[config.mk]
export PLATFORM = ihp-sg13g2
export DESIGN_NAME = keyboard_command_decoder_flat
export DESIGN_NICKNAME = d
export VERILOG_FILES = /design/src/rtl/tetrix_pkg.sv /design/src/rtl/keyboard_command_decoder_if.sv /design/src/rtl/cmd_fifo.sv /design/src/rtl/keyboard_command_decoder.sv /design/src/flat_wrapper.sv
export SDC_FILE = /design/constraint.sdc
export NUM_CORES = 1
export LEC_CHECK = 0
export ABC_AREA = 1
export ABC_CLOCK_PERIOD_IN_PS = 4800
export BUFFER_PORTS_ARGS = -buffer_cell sg13g2_buf_4
export CORE_MARGIN = 22
export CORE_UTILIZATION = 45
export CTS_CLUSTER_SIZE = 7
export DETAILED_ROUTE_END_ITERATION = 10
export PLACE_DENSITY = 0.65
export SLEW_MARGIN = 20
export SYNTH_ARGS = -nofsm -noshare
export SYNTH_HDL_FRONTEND = slang
export SYNTH_SLANG_ARGS = --single-unit
[constraint.sdc]
create_clock -name clk -period 4.8 [get_ports clk]
set_input_delay 0.96 -clock clk [delete_from_list [all_inputs] [get_ports clk]]
set_output_delay 0.96 -clock clk [all_outputs]
set_load 0.005 [all_outputs]
[src/rtl/tetrix_pkg.sv]
// Shared types for the Tetrix keyboard path: command codes, PS/2 scan codes,
// parser states and the scan-code to command key map.
package tetrix_pkg;

  localparam int unsigned CMD_W    = 3;
  localparam int unsigned NUM_CMDS = 7;
  localparam int unsigned SC_W     = 8;

  typedef enum logic [CMD_W-1:0] {
    CMD_NONE      = 3'd0,
    CMD_LEFT      = 3'd1,
    CMD_RIGHT     = 3'd2,
    CMD_ROTATE    = 3'd3,
    CMD_SOFT_DROP = 3'd4,
    CMD_HARD_DROP = 3'd5,
    CMD_PAUSE     = 3'd6,
    CMD_RESTART   = 3'd7
  } cmd_e;

  localparam logic [SC_W-1:0] SC_EXT   = 8'hE0;
  localparam logic [SC_W-1:0] SC_BREAK = 8'hF0;
  localparam logic [SC_W-1:0] SC_A     = 8'h1C;
  localparam logic [SC_W-1:0] SC_D     = 8'h23;
  localparam logic [SC_W-1:0] SC_W_KEY = 8'h1D;
  localparam logic [SC_W-1:0] SC_S     = 8'h1B;
  localparam logic [SC_W-1:0] SC_SPACE = 8'h29;
  localparam logic [SC_W-1:0] SC_P     = 8'h4D;
  localparam logic [SC_W-1:0] SC_ESC   = 8'h76;
  localparam logic [SC_W-1:0] SC_ARROW_LEFT  = 8'h6B;
  localparam logic [SC_W-1:0] SC_ARROW_RIGHT = 8'h74;
  localparam logic [SC_W-1:0] SC_ARROW_UP    = 8'h75;
  localparam logic [SC_W-1:0] SC_ARROW_DOWN  = 8'h72;

  typedef enum logic [1:0] {
    ST_IDLE,
    ST_BRK,
    ST_EXT,
    ST_EXT_BRK
  } parse_state_e;

  // Extended codes and normal codes live in separate maps; unmapped gives CMD_NONE.
  function automatic cmd_e map_key(input logic ext, input logic [SC_W-1:0] code);
    cmd_e key;
    key = CMD_NONE;
    if (ext) begin
      case (code)
        SC_ARROW_LEFT:  key = CMD_LEFT;
        SC_ARROW_RIGHT: key = CMD_RIGHT;
        SC_ARROW_UP:    key = CMD_ROTATE;
        SC_ARROW_DOWN:  key = CMD_SOFT_DROP;
        default:        key = CMD_NONE;
      endcase
    end else begin
      case (code)
        SC_A:     key = CMD_LEFT;
        SC_D:     key = CMD_RIGHT;
        SC_W_KEY: key = CMD_ROTATE;
        SC_S:     key = CMD_SOFT_DROP;
        SC_SPACE: key = CMD_HARD_DROP;
        SC_P:     key = CMD_PAUSE;
        SC_ESC:   key = CMD_RESTART;
        default:  key = CMD_NONE;
      endcase
    end
    return key;
  endfunction

endpackage

[src/rtl/keyboard_command_decoder_if.sv]
// Scan-code input and command output bundle between the keyboard receiver,
// the decoder and the game controller.
interface keyboard_command_decoder_if;
  import tetrix_pkg::*;

  logic [SC_W-1:0]     scanCode;
  logic                scanValid;
  logic [CMD_W-1:0]    cmd;
  logic                cmdValid;
  logic                cmdReady;
  logic [NUM_CMDS-1:0] held;
  logic                overflow;

  modport master (
    output scanCode, scanValid, cmdReady,
    input  cmd, cmdValid, held, overflow
  );

  modport slave (
    input  scanCode, scanValid, cmdReady,
    output cmd, cmdValid, held, overflow
  );

endinterface

[src/rtl/cmd_fifo.sv]
// Generic synchronous FIFO with a registered head word (zero when empty);
// simultaneous push and pop are honoured even when full.
module cmd_fifo #(
  parameter int unsigned WIDTH = 3,
  parameter int unsigned DEPTH = 4
) (
  input  logic             clk,
  input  logic             rst,
  input  logic             push,
  input  logic [WIDTH-1:0] din,
  input  logic             pop,
  output logic [WIDTH-1:0] dout,
  output logic             full,
  output logic             empty,
  output logic             overflow
);

  localparam int unsigned PTR_W = (DEPTH > 1) ? $clog2(DEPTH) : 1;
  localparam int unsigned CNT_W = $clog2(DEPTH) + 1;

  logic [WIDTH-1:0] mem [DEPTH];
  logic [PTR_W-1:0] wr_ptr;
  logic [PTR_W-1:0] rd_ptr;
  logic [CNT_W-1:0] count;

  logic             pop_ok_c;
  logic             push_ok_c;
  logic             overflow_c;
  logic [PTR_W-1:0] rd_next_c;
  logic [CNT_W-1:0] count_next_c;
  logic [WIDTH-1:0] head_next_c;

  // Next-cycle occupancy and head word, so dout/full/empty can be registered.
  always_comb begin
    pop_ok_c     = pop && !empty;
    push_ok_c    = push && (!full || pop_ok_c);
    overflow_c   = push && full && !pop_ok_c;
    rd_next_c    = pop_ok_c ? rd_ptr + PTR_W'(1) : rd_ptr;
    count_next_c = count + CNT_W'(push_ok_c) - CNT_W'(pop_ok_c);
    if (count_next_c == '0)
      head_next_c = '0;
    else if (push_ok_c && count_next_c == CNT_W'(1))
      head_next_c = din;
    else
      head_next_c = mem[rd_next_c];
  end

  always_ff @(posedge clk) begin
    if (rst) begin
      wr_ptr   <= '0;
      rd_ptr   <= '0;
      count    <= '0;
      dout     <= '0;
      full     <= 1'b0;
      empty    <= 1'b1;
      overflow <= 1'b0;
    end else begin
      if (push_ok_c) wr_ptr <= wr_ptr + PTR_W'(1);
      rd_ptr   <= rd_next_c;
      count    <= count_next_c;
      dout     <= head_next_c;
      full     <= (count_next_c == CNT_W'(DEPTH));
      empty    <= (count_next_c == '0);
      overflow <= overflow_c;
    end
  end

  always_ff @(posedge clk) begin
    if (!rst && push_ok_c) mem[wr_ptr] <= din;
  end

endmodule

[src/rtl/keyboard_command_decoder.sv]
// Turns PS/2 make/break/extended byte sequences into Tetrix commands,
// tracks held keys to suppress typematic repeat, and queues commands.
module keyboard_command_decoder
  import tetrix_pkg::*;
#(
  parameter int unsigned FIFO_DEPTH     = 4,
  parameter int unsigned TIMEOUT_CYCLES = 1_000_000
) (
  input logic                       clk,
  input logic                       rst,
  keyboard_command_decoder_if.slave bus
);

  localparam int unsigned TO_W = $clog2(TIMEOUT_CYCLES + 1);

  parse_state_e        state;
  parse_state_e        state_next_c;
  logic [TO_W-1:0]     to_cnt;
  logic [NUM_CMDS-1:0] held;

  logic                ext_c;
  logic                make_c;
  logic                brk_c;
  cmd_e                key_c;
  logic                key_hit_c;
  logic [NUM_CMDS-1:0] key_mask_c;
  logic                push_c;
  logic                pop_c;
  logic                fifo_empty;
  logic                fifo_full_unused;

  // Sequence parser: classify the incoming byte and pick the next state.
  always_comb begin
    state_next_c = state;
    ext_c        = 1'b0;
    make_c       = 1'b0;
    brk_c        = 1'b0;
    if (bus.scanValid) begin
      if (bus.scanCode == SC_EXT) begin
        state_next_c = ST_EXT;
      end else begin
        case (state)
          ST_IDLE: begin
            if (bus.scanCode == SC_BREAK) state_next_c = ST_BRK;
            else make_c = 1'b1;
          end
          ST_EXT: begin
            if (bus.scanCode == SC_BREAK) begin
              state_next_c = ST_EXT_BRK;
            end else begin
              ext_c        = 1'b1;
              make_c       = 1'b1;
              state_next_c = ST_IDLE;
            end
          end
          ST_BRK: begin
            brk_c        = 1'b1;
            state_next_c = ST_IDLE;
          end
          ST_EXT_BRK: begin
            ext_c        = 1'b1;
            brk_c        = 1'b1;
            state_next_c = ST_IDLE;
          end
          default: state_next_c = ST_IDLE;
        endcase
      end
    end else if (state != ST_IDLE && to_cnt == TO_W'(TIMEOUT_CYCLES - 1)) begin
      state_next_c = ST_IDLE;
    end

    key_c      = map_key(ext_c, bus.scanCode);
    key_hit_c  = (key_c != CMD_NONE);
    key_mask_c = key_hit_c ? (NUM_CMDS'(1) << (key_c - CMD_W'(1))) : '0;
    push_c     = make_c && key_hit_c && ((held & key_mask_c) == '0);
  end

  // State, idle timeout and held bitmap registers.
  always_ff @(posedge clk) begin
    if (rst) begin
      state  <= ST_IDLE;
      to_cnt <= '0;
      held   <= '0;
    end else begin
      state <= state_next_c;
      if (bus.scanValid || state_next_c == ST_IDLE) to_cnt <= '0;
      else to_cnt <= to_cnt + TO_W'(1);
      if (make_c) held <= held | key_mask_c;
      else if (brk_c) held <= held & ~key_mask_c;
    end
  end

  assign pop_c = bus.cmdReady && !fifo_empty;

  cmd_fifo #(
    .WIDTH (CMD_W),
    .DEPTH (FIFO_DEPTH)
  ) u_fifo (
    .clk      (clk),
    .rst      (rst),
    .push     (push_c),
    .din      (key_c),
    .pop      (pop_c),
    .dout     (bus.cmd),
    .full     (fifo_full_unused),
    .empty    (fifo_empty),
    .overflow (bus.overflow)
  );

  assign bus.cmdValid = !fifo_empty;
  assign bus.held     = held;

endmodule

[src/flat_wrapper.sv]
// flat-port wrapper written by rule: the top's interface ports become plain ports
module keyboard_command_decoder_flat import tetrix_pkg::*;
#(
  parameter int unsigned FIFO_DEPTH     = 4,
  parameter int unsigned TIMEOUT_CYCLES = 1_000_000
)
  (clk, rst, bus_scanCode, bus_scanValid, bus_cmdReady, bus_cmd, bus_cmdValid, bus_held, bus_overflow);
  keyboard_command_decoder_if bus_i ();
  input logic clk;
  input logic rst;
  input wire logic [$bits(bus_i.scanCode)-1:0] bus_scanCode;
  input wire logic [$bits(bus_i.scanValid)-1:0] bus_scanValid;
  input wire logic [$bits(bus_i.cmdReady)-1:0] bus_cmdReady;
  output wire logic [$bits(bus_i.cmd)-1:0] bus_cmd;
  output wire logic [$bits(bus_i.cmdValid)-1:0] bus_cmdValid;
  output wire logic [$bits(bus_i.held)-1:0] bus_held;
  output wire logic [$bits(bus_i.overflow)-1:0] bus_overflow;
  assign bus_i.scanCode = bus_scanCode;
  assign bus_i.scanValid = bus_scanValid;
  assign bus_i.cmdReady = bus_cmdReady;
  assign bus_cmd = bus_i.cmd;
  assign bus_cmdValid = bus_i.cmdValid;
  assign bus_held = bus_i.held;
  assign bus_overflow = bus_i.overflow;
  keyboard_command_decoder #(.FIFO_DEPTH(FIFO_DEPTH), .TIMEOUT_CYCLES(TIMEOUT_CYCLES)) u_core (.clk(clk), .rst(rst), .bus(bus_i));
endmodule
==> results_dict.tcl, run 1 <==
set metrics [dict create \
    status "finished clean" \
    fill_cells 740 \
    ys_seq_area_share_pct 47.25 \
    core_um2 12210 \
    diodes 0 \
    hp-class "reg2reg" \
    start_util_pct 45.87 \
    nNetsFinal 512 \
    cts_tree "built" \
    cts_resized 0 \
    tap_cells 0 \
    first_iter_violations 122 \
    dp_slack_ns 1.761 \
    synth_commonest_cells "nand2_1, nor2_1, dfrbpq_1" \
    synth_top_area_cell "dfrbpq_1" \
    yosysUniqueCellTypes 24 \
    crit_family "simple AND/OR/NAND/NOR gates" \
    port_buffers 23 \
    synth_flop_cell "dfrbpq_1" \
    critPathArrivalTime_ns 2.94 \
    maxSlewViolCount 0 \
    switching_share_pct 19.06 \
    grt_antenna_before_repair 0 \
    place_congestion 0.4715 \
    cts_max_path_buffers 2 \
    vias_per_cell 5.014 \
    drcViolationCount 0 \
    seq_power_share_pct 68.9 \
    numCtsBuffers 9 \
    die_area_um2 24190 \
    cp_max_fo 8 \
    crit_chain "buf_4 > nand2_1 > nor2_2 > nand3_1 > nand3_1 > nand2_1 > nand2_1 > buf_1 > nor2_1 > nand3_1 > nand2_1 > nor2_2 > nand4_1 > a21oi_1 > nand2_2 > nand3_1 > nand3_1 > nand2_2 > nand2_1 > nor2b_1" \
    cts_max_level 3 \
    hold_violations 0 \
    fin_setup_tns_ns 0 \
    hold_ws_ns 0.2780 \
    multiInputGateArea_um2 2567 \
    clock.fmax_mhz 352.8 \
    post-route-util_pct 52.59 \
    critPathBufInv 2 \
    grt_pass1_wl_um 14780 \
    cts.clk_slew.worst_paths_ns 0.05 \
    power.internal_mw 0.7589 \
    holdBufCountCts 0 \
    grt_max_degree 9 \
    clock-sinks 54 \
    cts_setup_buffers 0 \
    cp_slowest_cell "nand3_1" \
    grt_pass1_vias 2600 \
    drv_cap 0 \
    ant_nets 0 \
    crit_path_end_kind "flip-flop" \
    cts-root-buf "buf_4" \
    worst_pin_slew_ns 0.5048 \
    drt_pass1_iterations 4 \
    combPwrFrac_pct 13.7 \
    die_w_um 155.5 \
    drive_gt1_share_pct 13.60 \
    slowest_delay_ns 0.19 \
    rsz0062_at_grt "false" \
    fin_crit_sh_pct 59.05 \
    maxSlewHeadroom_pct 79.87 \
    yosys-top-cells-area "dfrbpq_1, nand2_1, nor2_1" \
    cp-start-kind "input pin" \
    die_h_um 155.5 \
    yosysTopAreaCellShare_pct 47.25 \
    power.density_nw_per_um2 146.1 \
    drv_fanout 0 \
    drt-total-wl_um 8655 \
    dp_hpwl_um 7045 \
    ys_warn_count 1 \
    grt.overflow.total 0 \
    num_rows 29 \
    gr-usage-all-layers_pct 5.264 \
    synth_most_common_cell "nand2_1" \
    ys_ff_latch 54 \
    setup_viol 0 \
    power_frac_clock_pct 17.4 \
    seqCellArea_um2 2645 \
    crit_type "in2reg" \
    required_ns 4.91 \
    wl_per_cell_um 17.31 \
    clock_skew_ns 0.009074 \
    vdd_drop_max_v 0.001768 \
    ioPinCount 24 \
    synth.avg_cell_area_um2 13.56 \
    p_leak_nw 377.8 \
    layout_min_cycle_time_ns 2.834 \
    fin_ws_ns 1.966 \
    syn_to_final_growth_pct 14.65 \
    switching_power_mw 0.1788 \
    syn_area_um2 5599 \
    clk_latency_ns 0.23 \
    vias 2507 \
    syn_inst 413 \
]
-- state kept, by name, summed over array words and instances, names as in the netlist --
name	flops
u_core.u_fifo.dout	3
u_core.u_fifo.overflow	1
u_core.u_fifo.full	1
u_core.u_fifo.rd_ptr	2
u_core.state	2
u_core.u_fifo.wr_ptr	2
u_core.u_fifo.mem	12
u_core.u_fifo.count	3
u_core.to_cnt	20
u_core.bus.held	7
u_core.u_fifo.empty	1
-- stage by stage --
stage | std cells | power [mW] | instance area [µm²]
floorplan | 466 | 0.7498 | 5984
global placement | 489 | 0.7826 | 6278
detailed placement | 489 | 0.7847 | 6278
CTS | 500 | 0.9485 | 6419
global route | 500 | 0.9793 | 6419
finish | 500 | 0.9381 | 6419
-- routing by layer --
metal | track usage, % | vias to the layer above | wire, µm
Metal5 | 0 | - | 0
Metal4 | 0 | 0 | 114
Metal3 | 7.933 | 22 | 3481
Metal2 | 13.86 | 1019 | 5059
Metal1 | - | 1466 | -
-- kinds of logic (layout without fill, tap and decap cells) --
group	count (synthesis)	count (layout)	synth area share [%]
simple gates	259	259	38.08
compound gates	34	34	5.509
mux	3	3	0.9721
buf+inv	57	91	6.773
other cells	1	54	0.1296
xor+xnor	5	5	1.296
flops	54	54	47.25
-- power groups by stage --
stage / registers [mW] / clock network (mW) / logic, mW
final: 0.646 / 0.163 / 0.129
after global placement: 0.655 / 0 / 0.128
after CTS: 0.646 / 0.173 / 0.129
after global routing: 0.647 / 0.187 / 0.146
after detailed placement: 0.656 / 0 / 0.129
after floorplan: 0.654 / 0 / 0.0963
-- cell type report --
type | count | area share, %
inverters | 50 | 4.494
flip-flops and latches | 54 | 41.21
multi-input cells | 301 | 39.99
tie cells | 54 | 6.105
clock inverters | 2 | 0.1696
clock buffers | 9 | 2.035
repair buffers | 30 | 5.992
-- placed cells by master, fill, tap and decap left out, types with 3 or more instances in the layout --
| master | netlist | layout |
|---|---|---|
| a21oi_1 | 20 | 20 |
| buf_1 | 4 | 7 |
| buf_4 | 1 | 32 |
| dfrbpq_1 | 54 | 54 |
| inv_1 | 41 | 43 |
| inv_2 | 9 | 9 |
| mux2_1 | 3 | 3 |
| nand2_1 | 104 | 104 |
| nand2_2 | 14 | 14 |
| nand2b_1 | 7 | 7 |
| nand3_1 | 21 | 21 |
| nand4_1 | 5 | 5 |
| nor2_1 | 56 | 56 |
| nor2_2 | 9 | 9 |
| nor2b_1 | 9 | 9 |
| nor2b_2 | 3 | 3 |
| nor3_1 | 28 | 28 |
| o21ai_1 | 14 | 14 |
| tiehi | 1 | 54 |
| xnor2_1 | 3 | 3 |
-- path summary, 6_finish.rpt --
check / startpoint / endpoint / slack [ns] / cells past startpoint
worst max-delay path: bus_scanCode[6] / u_core.u_fifo.dout[2] / 1.97 / 20
worst min-delay path: u_core.to_cnt[0] / u_core.to_cnt[0] / 0.28 / 1
worst max register to register: u_core.state[0] / u_core.u_fifo.dout[2] / 2.68 / 18
worst min register to register: u_core.to_cnt[0] / u_core.to_cnt[0] / 0.28 / 1
-- worst register-to-register path, delay by kind of cell (launching register included) --
family	cells	stage delay, ns
flops	1	0.19
simple gates	15	1.43
compound gates	1	0.15
buf+inv	2	0.24
(Power assumes the default switching activity.)
==> run 2: changes to the inputs <==
--- a/config.mk
+++ b/config.mk
@@ -6,7 +6,7 @@
 export NUM_CORES = 1
 export LEC_CHECK = 0
 export ABC_AREA = 1
-export ABC_CLOCK_PERIOD_IN_PS = 4800
+export ABC_CLOCK_PERIOD_IN_PS = 2700
 export BUFFER_PORTS_ARGS = -buffer_cell sg13g2_buf_4
 export CORE_MARGIN = 22
 export CORE_UTILIZATION = 45
==> constraint.sdc (replaced) <==
create_clock -name clk -period 2.7 [get_ports clk]
set_input_delay 0.54 -clock clk [delete_from_list [all_inputs] [get_ports clk]]
set_output_delay 0.54 -clock clk [all_outputs]
set_load 0.005 [all_outputs]
==> run 2 against run 1 <==
Clock-buffer cell count stayed put. Critical path depth is 2 lower. Clock skew is 0.0046 ns lower. Largest cell class unchanged. Wire length is 1.2% higher. Via count is 3.5% higher.
==> results_dict.tcl, run 2 (synthesis results as in run 1) <==
set metrics [dict create \
    status "finished clean" \
    fin_ws_ns 0.3761 \
    cts_max_level 3 \
    hp-class "reg2reg" \
    p_total_mw 1.676 \
    clock-sinks 54 \
    fin_cells 501 \
    metal2_usage_pct 14.34 \
    critPathArrivalTime_ns 2.41 \
    switching_share_pct 19.49 \
    grt.overflow.total 0 \
    maxSlewHeadroom_pct 85.56 \
    p_leak_nw 376.4 \
    placedCellCount 490 \
    fin_setup_tns_ns 0 \
    die_area_um2 24190 \
    vdd_drop_max_v 0.003484 \
    cts_max_path_buffers 2 \
    start_util_pct 45.87 \
    ant_nets 0 \
    seqCellArea_um2 2645 \
    final_common_cell "nand2_1" \
    clock_skew_ns 0.004462 \
    fill_cells 748 \
    drive_gt1_share_pct 13.57 \
    place_congestion 0.4726 \
    port_buffers 23 \
    die_h_um 155.5 \
    hold_violations 0 \
    layout_min_cycle_time_ns 2.324 \
    numCtsBuffers 9 \
    crit_type "in2reg" \
    power_frac_clock_pct 17.6 \
    gr-usage-metal4_pct 0 \
    grt_busiest_layer "Metal2" \
    num_rows 29 \
    dp_slack_ns 0.2044 \
    layout_common_cells "nand2_1, nor2_1, dfrbpq_1, tiehi, inv_1" \
    cp-start-kind "input pin" \
    wl_per_cell_um 17.49 \
    cp_max_fo 8 \
    grt_pass1_vias 2540 \
    cts_tree "built" \
    post-route-util_pct 52.65 \
    crit_path_end_kind "flip-flop" \
    seq_power_share_pct 68.5 \
    maxSlewViolCount 0 \
    holdBufCountCts 0 \
    ioPinCount 24 \
    cts_setup_buffers 0 \
    core_um2 12210 \
    gr-usage-all-layers_pct 5.239 \
    syn_to_final_growth_pct 14.78 \
    die_w_um 155.5 \
    reg_top3 "u_core.to_cnt x20, u_core.u_fifo.mem x12, u_core.bus.held x7" \
    power.density_nw_per_um2 260.8 \
    dp_hpwl_um 6952 \
    vias_per_cell 5.178 \
    cts_resized 0 \
    switching_power_mw 0.3268 \
    required_ns 2.79 \
    diodes 0 \
    rsz0062_at_grt "false" \
    nNetsFinal 513 \
    grt_pass1_wl_um 14570 \
    fin_crit_sh_pct 86.07 \
    top_register "u_core.to_cnt" \
    clock.fmax_mhz 430.3 \
    tap_cells 0 \
    combPwrFrac_pct 13.8 \
    cts.clk_slew.worst_paths_ns 0.05 \
    worst_pin_slew_ns 0.3621 \
    power.internal_mw 1.349 \
    cts-root-buf "buf_4" \
    first_iter_violations 138 \
    drcViolationCount 0 \
    drt-total-wl_um 8760 \
    multiInputGateArea_um2 2567 \
    vias 2594 \
    clk_latency_ns 0.24 \
    grt_max_degree 9 \
    largest_reg_flops 20 \
    drv_fanout 0 \
    setup_viol 0 \
    grt_antenna_before_repair 0 \
    drt_pass1_iterations 4 \
    use_metal3_pct 7.482 \
    drv_cap 0 \
]
==> run 2: through the flow <==
step / area [µm²] / hold slack (ns)
3_3_place_gp: 6285 / 0.2606
6_report: 6427 / 0.2712
2_1_floorplan: 5984 / 0.2456
4_1_cts: 6427 / 0.2775
3_5_place_dp: 6285 / 0.2628
5_1_grt: 6427 / 0.2952
==> run 2: layout make-up <==
class                   count  share of cell area (%)
multi-input cells         301                   39.95
clock inverters             2                  0.1694
clock buffers               9                   2.033
tie cells                  54                   6.098
repair buffers             31                   6.098
inverters                  50                   4.489
flip-flops and latches     54                   41.16
==> run 2: metal layers <==
metal	wire, µm	vias up	share of wire [%]
Metal5	0	-	0
Metal4	145	0	1.7
Metal1	-	1463	-
Metal3	3557	34	41
Metal2	5057	1097	58
==> run 2: worst max-delay path, stage by stage <==
cell	delay, ns
buf_4	0.06
inv_2	0.03
nand2_2	0.06
nor2_1	0.07
nand3_1	0.17
nand3_1	0.15
nand2_1	0.09
nand2_2	0.11
nand2b_1	0.08
a21oi_1	0.10
nand2_1	0.07
nor2_2	0.08
nand2_2	0.08
nor2b_2	0.10
inv_1	0.06
nor2_1	0.11
nand3_1	0.27
o21ai_1	0.17
==> run 2: power groups by stage <==
stage	registers, mW	clock network [mW]	logic [mW]
6_report	1.15	0.295	0.232
2_1_floorplan	1.16	0	0.171
4_1_cts	1.15	0.313	0.231
3_5_place_dp	1.16	0	0.230
3_3_place_gp	1.16	0	0.224
5_1_grt	1.15	0.336	0.260
==> run 2: path summary, 6_finish.rpt <==
| kind | startpoint | end | slack [ns] | depth (start not counted) |
|---|---|---|---|---|
| worst min register to register | u_core.to_cnt[0] | u_core.to_cnt[0] | 0.27 | 1 |
| worst min-delay path | u_core.to_cnt[0] | u_core.to_cnt[0] | 0.27 | 1 |
| worst max-delay path | bus_scanCode[2] | u_core.u_fifo.mem[3][1] | 0.38 | 18 |
| worst max register to register | u_core.state[0] | u_core.u_fifo.mem[3][1] | 0.64 | 15 |
==> run 3: changes to the inputs <==
--- a/config.mk
+++ b/config.mk
@@ -10,10 +10,12 @@
 export BUFFER_PORTS_ARGS = -buffer_cell sg13g2_buf_4
 export CORE_MARGIN = 22
 export CORE_UTILIZATION = 45
+export CTS_CLUSTER_DIAMETER = 60
 export CTS_CLUSTER_SIZE = 7
 export DETAILED_ROUTE_END_ITERATION = 10
 export PLACE_DENSITY = 0.65
 export SLEW_MARGIN = 20
 export SYNTH_ARGS = -nofsm -noshare
 export SYNTH_HDL_FRONTEND = slang
+export SYNTH_HIERARCHICAL = 1
 export SYNTH_SLANG_ARGS = --single-unit
==> run 3 against run 2 <==
First-iteration DRC count fell by 25%. Core utilization rose by 0.87 points. Synthesized area fell by 0.49%. Final cell count rose by 1.6%. Fmax fell by 3.3%. Critical path depth rose by 4. Sequential cell count did not move. Sequential power fell by 5%. Sequential share of layout area fell by 0.49 points. Highest routed layer unchanged.
==> results_dict.tcl, run 3 <==
set metrics [dict create \
    seqCellArea_um2 2645 \
    maxSlewViolCount 0 \
    drv_fanout 0 \
    cts.clk_slew.worst_paths_ns 0.05 \
    place_congestion 0.4832 \
    synth_flop_cell "dfrbpq_1" \
    crit_type "in2reg" \
    top_register "u_core/to_cnt" \
    grt_max_degree 9 \
    reg_top3 "u_core/to_cnt x20, u_core/u_fifo/mem x12, u_core/bus.held x7" \
    final_common_cell "nand2_1" \
    hp-start "u_core/to_cnt[0]" \
    yosysTopAreaCellShare_pct 47.48 \
    vias 2691 \
    power.density_nw_per_um2 225.5 \
    dp_hpwl_um 7069 \
    ioPinCount 24 \
    cp_max_fo 5 \
    grt_pass1_wl_um 14720 \
    critPathArrivalTime_ns 2.52 \
    port_buffers 23 \
    synth_most_common_cell "nand2_1" \
    synth.avg_cell_area_um2 13.52 \
    tap_cells 0 \
    holdBufCountCts 0 \
    syn_area_um2 5572 \
    diodes 0 \
    maxSlewHeadroom_pct 88.19 \
    post-route-util_pct 53.52 \
    worstReg2RegStart "u_core/state[0]" \
    numCtsBuffers 9 \
    placedCellCount 498 \
    first_iter_violations 104 \
    layout_min_cycle_time_ns 2.403 \
    clock.fmax_mhz 416.1 \
    ant_nets 0 \
    ys_warn_count 5 \
    worst_pin_slew_ns 0.2960 \
    holdPathStages 1 \
    vdd_drop_max_v 0.001437 \
    clock-sinks 54 \
    fin_crit_sh_pct 89.01 \
    setup_viol 0 \
    cts-root-buf "buf_4" \
    syn_to_final_growth_pct 16.74 \
    start_util_pct 45.84 \
    largest_reg_flops 20 \
    layout_common_cells "nand2_1, nor2_1, dfrbpq_1, tiehi, inv_1" \
    status "finished clean" \
    die_area_um2 24110 \
    drt-total-wl_um 8829 \
    cts_tree "built" \
    hold_violations 0 \
    fin_cells 509 \
    drcViolationCount 0 \
    cts_setup_buffers 0 \
    cts_max_path_buffers 2 \
    grt.overflow.total 0 \
    yosys-top-cells-area "dfrbpq_1, nand2_1, nor2_1" \
    die_w_um 155.3 \
    num_rows 29 \
    multiInputGateArea_um2 2602 \
    reg2reg_depth 21 \
    syn_inst 412 \
    wl_per_cell_um 17.35 \
    cp-start-kind "input pin" \
    gr-usage-all-layers_pct 5.294 \
    hp-class "reg2reg" \
    core_um2 12150 \
    clk_latency_ns 0.24 \
    crit_path_start "bus_scanCode[4]" \
    grt_pass1_vias 2686 \
    drv_cap 0 \
    drive_gt1_share_pct 10.61 \
    cts_max_level 3 \
    nNetsFinal 521 \
    cts_resized 0 \
    required_ns 2.82 \
    die_h_um 155.3 \
    grt_antenna_before_repair 0 \
    synth_commonest_cells "nand2_1, nor2_1, dfrbpq_1" \
    drt_pass1_iterations 4 \
    vias_per_cell 5.287 \
    fill_cells 723 \
    clock_skew_ns 0.005460 \
    synth_top_area_cell "dfrbpq_1" \
    fin_setup_tns_ns 0 \
    crit_path_end_kind "flip-flop" \
    ys_ff_latch 54 \
    yosysUniqueCellTypes 27 \
    rsz0062_at_grt "false" \
    p_leak_nw 370.0 \
    ys_seq_area_share_pct 47.48 \
]
-- run 3: metrics by stage --
| stage | total power, mW | hold slack (ns) | cell area (µm²) | setup slack (ns) |
|---|---|---|---|---|
| 2_1_floorplan | 1.154 | 0.2579 | 5949 | 0.3050 |
| 3_3_place_gp | 1.183 | 0.2726 | 6363 | 0.1031 |
| 3_5_place_dp | 1.184 | 0.2826 | 6363 | 0.05280 |
| 4_1_cts | 1.481 | 0.2954 | 6505 | 0.3030 |
| 5_1_grt | 1.522 | 0.3158 | 6505 | 0.004143 |
| 6_report | 1.467 | 0.2901 | 6505 | 0.2967 |
-- run 3: area by class of cell --
class                      instances  area share, %
timing repair buffer              37          6.695
clock buffer                       9          2.008
sequential                        54          40.67
tie                               54          6.025
inverter                          52          4.435
clock inverter                     2         0.1674
multi-input combinational        301          40.00
-- run 3: cell families (layout without fill, tap and decap cells) --
| kind of cell | Yosys count | count (layout) | share of synthesized area (%) |
|---|---|---|---|
| other | 2 | 54 | 0.2605 |
| multiplexers | 3 | 3 | 1.042 |
| AO/OA/AOI/OAI | 42 | 42 | 7.034 |
| XOR/XNOR | 5 | 5 | 1.303 |
| buffers and inverters | 55 | 100 | 5.568 |
| AND/OR/NAND/NOR | 251 | 251 | 37.32 |
| flip-flops | 54 | 54 | 47.48 |
-- run 3: layer usage --
metal,share of wire (%),wire [µm],global-route usage (%)
Metal2,56,4963,13.88
Metal3,42,3698,7.898
Metal4,1.9,167,0.1536
Metal5,0,0,0
-- run 3: critical path, cell delays in order --
cell and delay, ns:
buf_4 0.07, nand2_1 0.10, nor2_1 0.15, nand3_1 0.14
o21ai_1 0.09, nor2b_1 0.06, nand2_1 0.05, nand2_1 0.10
buf_1 0.12, nand3_1 0.06, nand3_1 0.09, nor2_1 0.09
inv_1 0.06, o21ai_1 0.09, nand2_1 0.08, nor2b_1 0.12
nand2_2 0.09, nand3_1 0.06, nand3_1 0.15, nand2_2 0.08
nand2_1 0.06, nor2b_1 0.05
-- run 3: report_power, final --
group	total (mW)	switching (mW)	internal, mW
Combinational	0.0777	0.0493	0.0284
Clock	0.298	0.172	0.125
Sequential	1.09	0.00424	1.09
-- run 3: worst paths after layout --
check                     endpoint  slack [ns]
max          u_core/u_fifo/dout[0]        0.30
max reg2reg  u_core/u_fifo/dout[0]        0.64
min reg2reg       u_core/to_cnt[0]        0.29
min               u_core/to_cnt[0]        0.29
